`config.mk`:
```
export PLATFORM = asap7
export DESIGN_NAME = input_conditioner
export DESIGN_NICKNAME = d
export VERILOG_FILES = /design/src/rtl/input_cond_pkg.sv /design/src/rtl/input_conditioner_sync_chain.sv /design/src/rtl/input_conditioner.sv
export SDC_FILE = /design/constraint.sdc
export NUM_CORES = 1
export LEC_CHECK = 0
export BUFFER_PORTS_ARGS = -buffer_cell BUFx4_ASAP7_75t_R
export CORE_UTILIZATION = 52
export CORNER = WC
export DETAILED_ROUTE_END_ITERATION = 16
export HOLD_SLACK_MARGIN = 15.0
export PLACE_DENSITY = 0.78
export SLEW_MARGIN = 20
export SYNTH_ARGS = -nofsm -noshare
export SYNTH_HDL_FRONTEND = slang
export SYNTH_SLANG_ARGS = --single-unit
```
`constraint.sdc`:
```
# times in ps, capacitances in fF
create_clock -name eclk -period 380 [get_ports eclk]
set_input_delay 38 -clock eclk [delete_from_list [all_inputs] [get_ports eclk]]
set_output_delay 38 -clock eclk [all_outputs]
set_load 1 [all_outputs]
```
`src/rtl/input_cond_pkg.sv`:
```
// Shared defaults, legal parameter ranges and counter sizing for input_conditioner.
package input_cond_pkg;

    localparam int DEF_W        = 8;
    localparam int DEF_STAGES   = 2;
    localparam int DEF_FILT_LEN = 3;

    localparam int STAGES_MIN   = 2;
    localparam int STAGES_MAX   = 4;
    localparam int FILT_LEN_MIN = 1;
    localparam int FILT_LEN_MAX = 255;

    // Counter must hold values 0..filt_len-1; one extra state keeps FILT_LEN=1 at width 1.
    function automatic int cnt_width(input int filt_len);
        return (filt_len < 1) ? 1 : $clog2(filt_len + 1);
    endfunction

    function automatic bit params_legal(input int stages, input int filt_len);
        return (stages >= STAGES_MIN) && (stages <= STAGES_MAX) &&
               (filt_len >= FILT_LEN_MIN) && (filt_len <= FILT_LEN_MAX);
    endfunction

endpackage

```
`src/rtl/input_conditioner_sync_chain.sv`:
```
// W-bit, STAGES-deep metastability synchroniser; async reset loads RESET_VAL into every stage.
module sync_chain #(
    parameter int             W         = 8,
    parameter int             STAGES    = 2,
    parameter logic [W-1:0]   RESET_VAL = '0
) (
    input  logic         clk,
    input  logic         rst_n,
    input  logic [W-1:0] d,
    output logic [W-1:0] q
);

    logic [STAGES-1:0][W-1:0] stage;

    always_ff @(posedge clk or negedge rst_n) begin
        if (!rst_n) begin
            stage <= {STAGES{RESET_VAL}};
        end else begin
            stage <= {stage[STAGES-2:0], d};
        end
    end

    assign q = stage[STAGES-1];

endmodule

```
`src/rtl/input_conditioner.sv`:
```
// Synchronise, glitch-filter and edge-detect W asynchronous pins; strobes coincide with the new pin_out.
// INPUT_COND_FILTER_EN enables the FILT_LEN persistence filter; otherwise pin_out follows s_last every edge.
module input_conditioner
    import input_cond_pkg::*;
#(
    parameter int           W         = DEF_W,
    parameter int           STAGES    = DEF_STAGES,
    parameter int           FILT_LEN  = DEF_FILT_LEN,
    parameter logic [W-1:0] RESET_VAL = {W{1'b0}}
) (
    input  logic         eclk,
    input  logic         ereset_n,
    input  logic [W-1:0] pin_in,
    output logic [W-1:0] pin_out,
    output logic [W-1:0] rise,
    output logic [W-1:0] fall,
    output logic         any_change
);

    if (!params_legal(STAGES, FILT_LEN)) begin : g_param_check
        $error("input_conditioner: STAGES or FILT_LEN outside legal range");
    end

    logic [W-1:0] s_last;
    logic [W-1:0] pin_nxt;

    sync_chain #(
        .W         (W),
        .STAGES    (STAGES),
        .RESET_VAL (RESET_VAL)
    ) u_sync (
        .clk   (eclk),
        .rst_n (ereset_n),
        .d     (pin_in),
        .q     (s_last)
    );

`ifdef INPUT_COND_FILTER_EN
    localparam int             CW      = cnt_width(FILT_LEN);
    localparam logic [CW-1:0]  CNT_MAX = CW'(FILT_LEN - 1);
    localparam logic [CW-1:0]  CNT_ONE = CW'(1);

    logic [W-1:0][CW-1:0] cnt;
    logic [W-1:0][CW-1:0] cnt_nxt;

    // Any return of s_last to pin_out clears the run, so only uninterrupted runs are accepted.
    always_comb begin
        pin_nxt = pin_out;
        cnt_nxt = cnt;
        for (int i = 0; i < W; i++) begin
            if (s_last[i] == pin_out[i]) begin
                cnt_nxt[i] = '0;
            end else if (cnt[i] == CNT_MAX) begin
                pin_nxt[i] = s_last[i];
                cnt_nxt[i] = '0;
            end else begin
                cnt_nxt[i] = cnt[i] + CNT_ONE;
            end
        end
    end

    always_ff @(posedge eclk or negedge ereset_n) begin
        if (!ereset_n) begin
            cnt <= '0;
        end else begin
            cnt <= cnt_nxt;
        end
    end
`else
    assign pin_nxt = s_last;
`endif

    always_ff @(posedge eclk or negedge ereset_n) begin
        if (!ereset_n) begin
            pin_out    <= RESET_VAL;
            rise       <= '0;
            fall       <= '0;
            any_change <= 1'b0;
        end else begin
            pin_out    <= pin_nxt;
            rise       <= pin_nxt & ~pin_out;
            fall       <= ~pin_nxt & pin_out;
            any_change <= |(pin_nxt ^ pin_out);
        end
    end

endmodule

```
==> flow_metrics.tcl <==
set metrics [dict create \
    worstPathArrival_ps 263 \
    grt_pass1_vias 1152 \
    crit_fanout 3 \
    leakagePower_nw 261 \
    setup_viol 0 \
    cts_buffer_depth 2 \
    cts_made_buffers 5 \
    wire_per_inst_um 1.03 \
    clock_skew_ps 6.64 \
    powerDensity_nw_per_um2 5160 \
    clkPwrFrac_pct 29.7 \
    maxSlewHeadroom_pct 71.6 \
    placementRows 22 \
    syn-cell-area_um2 20.1 \
    status "finished clean" \
    gr-total-overflow 0 \
    post-place-ws_ps 91.8 \
    core-area_um2 36.6 \
    initial_utilization_pct 54.9 \
    maxClockFrequency_ghz 3.32 \
    pin_count 35 \
    critPathLaunchType "flip-flop" \
    hold_violations 0 \
    dr.first_iter.drc_count 43 \
    cts-root-buf "BUFx2" \
    p_seq_share_pct 55.0 \
    final_nets 224 \
    drc 0 \
    rrSetupSlack_ps 87 \
    r2r.worst_path.cells 4 \
    firstDrtPassIters 2 \
    highest_layer "M5" \
    total_power_uw 151 \
    r2r_start "u_sync.q[7]" \
    ant_nets 0 \
    die_area_um2 67.4 \
    finalCritPeriodShare_pct 79.2 \
    die_y_um 8.21 \
    syn_to_final_growth_pct 45.5 \
    n_antenna_cell 0 \
    io_buffer_count 34 \
    layout.cells.most_common_list "41 x DFFASRHQNx1, 41 x TIEHIx1, 34 x BUFx2, 34 x BUFx4, 29 x INVx1" \
    p_sw_share_pct 27.2 \
    ys_seq_area_share_pct 77.5 \
    r2r-end "any_change" \
    dp_hpwl_um 203 \
    rsz0062_at_grt "no" \
    slew_violations 0 \
    dr_wl_m3_um 153 \
    cap_viol_max_count 0 \
    synth_cell_type_count 12 \
    irDropWorstVdd_uv 2220 \
    setup_ws_ps 79.0 \
    required_ps 342 \
    wirelength_m2_um 74 \
    period_needed_ps 301 \
    tightest_slew_ps 90.8 \
    cts_tree "done" \
    via_per_inst 4.36 \
    ys_warn_count 1 \
    ys_ff_latch 41 \
    pwr-share-comb_pct 15.3 \
    wl_m4_um 26 \
    die_x_um 8.21 \
    drive_above_1_share_pct 45.1 \
    grt_max_degree 42 \
    vias 1128 \
    grt_pass1_wl_um 461 \
    endpoint_kind "primary output" \
    synthCells 106 \
    cts-htree-levels 2 \
    avgSynthCellArea_um2 0.189 \
    setup.worst_path.class "flip-flop to primary output" \
    wirelength_um 267 \
    fin_setup_tns_ps 0 \
    power_switching_uw 40.9 \
    cts.sinks 41 \
    p_int_uw 109 \
    hold_path_class "input port to async pin" \
    clk_pin_slew_ps 50 \
    gp_congestion 0.499 \
    clock_latency_ps 77 \
    nFillCells 168 \
    grt_usage_pct 5.59 \
]
==> worst max-delay path by stage <==
stage,cells after the start,slack [ps],from,endpoint
2_1_floorplan,4,101,u_sync.q[7],any_change
6_report,2,79,pin_out[3],pin_out[3]
5_1_grt,2,63,pin_out[7],pin_out[7]
4_1_cts,2,76,pin_out[3],pin_out[3]
3_5_place_dp,4,92,u_sync.q[3],any_change
3_3_place_gp,4,98,u_sync.q[7],any_change
==> cell type report <==
class / count / area (µm²) / share of cell area (%)
Clock buffer: 8 / 0.583 / 2.00
Inverter: 41 / 2.00 / 6.84
Tap cell: 44 / 1.28 / 4.40
Tie cell: 41 / 1.79 / 6.14
Multi-Input combinational cell: 23 / 2.48 / 8.49
Sequential cell: 41 / 15.5 / 53.2
Timing Repair Buffer: 61 / 5.51 / 18.9
==> timing repair <==
item	4_1_cts	5_1_grt
hold buffers	21	6
setup endpoints to repair	0	0
endpoints found under the hold margin	49	6
setup buffers	0	0
==> synth_stat cells (all sizes together) <==
| cell | count | area share, % |
|---|---|---|
| XNOR2 | 2 | 1.7 |
| AND2 | 16 | 8.1 |
| DFFASRHQN | 41 | 77 |
| OR3 | 1 | 0.44 |
| INV | 41 | 10 |
| OR5 | 1 | 0.58 |
| OR4 | 2 | 1.0 |
| NAND2 | 1 | 0.44 |
| TIEHI | 1 | 0.22 |
==> flip-flops by register name (all words and copies together) (netlist names) <==
signal / flops
u_sync.stage: 8
fall: 8
rise: 8
pin_out: 8
u_sync.q: 8
any_change: 1
==> critical path: stages, from the launching register on <==
cell and delay [ps]:
DFFASRHQNx1 118, INVx1 28, BUFx4 40
==> stage by stage <==
step | hold slack, ps | area (µm²) | std cells | utilization [%]
final | 31.3 | 29.2 | 259 | 79.8
after global routing | 29.0 | 29.2 | 259 | 79.8
after CTS | 15.2 | 28.8 | 253 | 78.6
after detailed placement | 56.6 | 26.6 | 224 | 72.6
after global placement | 56.5 | 26.6 | 224 | 72.6
after floorplan | 9.75 | 21.8 | 146 | -
==> kinds of logic (layout without fill, tap and decap cells) <==
| family | Yosys count | count (layout) | synth area share, % |
|---|---|---|---|
| simple gates | 21 | 21 | 10.6 |
| flops | 41 | 41 | 77.5 |
| buf+inv | 41 | 110 | 9.96 |
| xor+xnor | 2 | 2 | 1.74 |
| other cells | 1 | 41 | 0.218 |
==> routing by layer <==
layer	up-vias	global-route usage, %
M4	21	3.75
M2	589	8.49
M1	455	-
M6	0	0
M7	-	0
M5	0	2.84
M3	63	12.4
==> power groups by stage <==
| stage | clock [mW] | combinational [mW] | sequential [mW] |
|---|---|---|---|
| after floorplan | 0 | 0.00947 | 0.0849 |
| after global placement | 0 | 0.0190 | 0.0850 |
| after detailed placement | 0 | 0.0193 | 0.0852 |
| after CTS | 0.0450 | 0.0223 | 0.0829 |
| after global routing | 0.0477 | 0.0244 | 0.0831 |
| final | 0.0447 | 0.0231 | 0.0828 |
(Power assumes the default switching activity.)
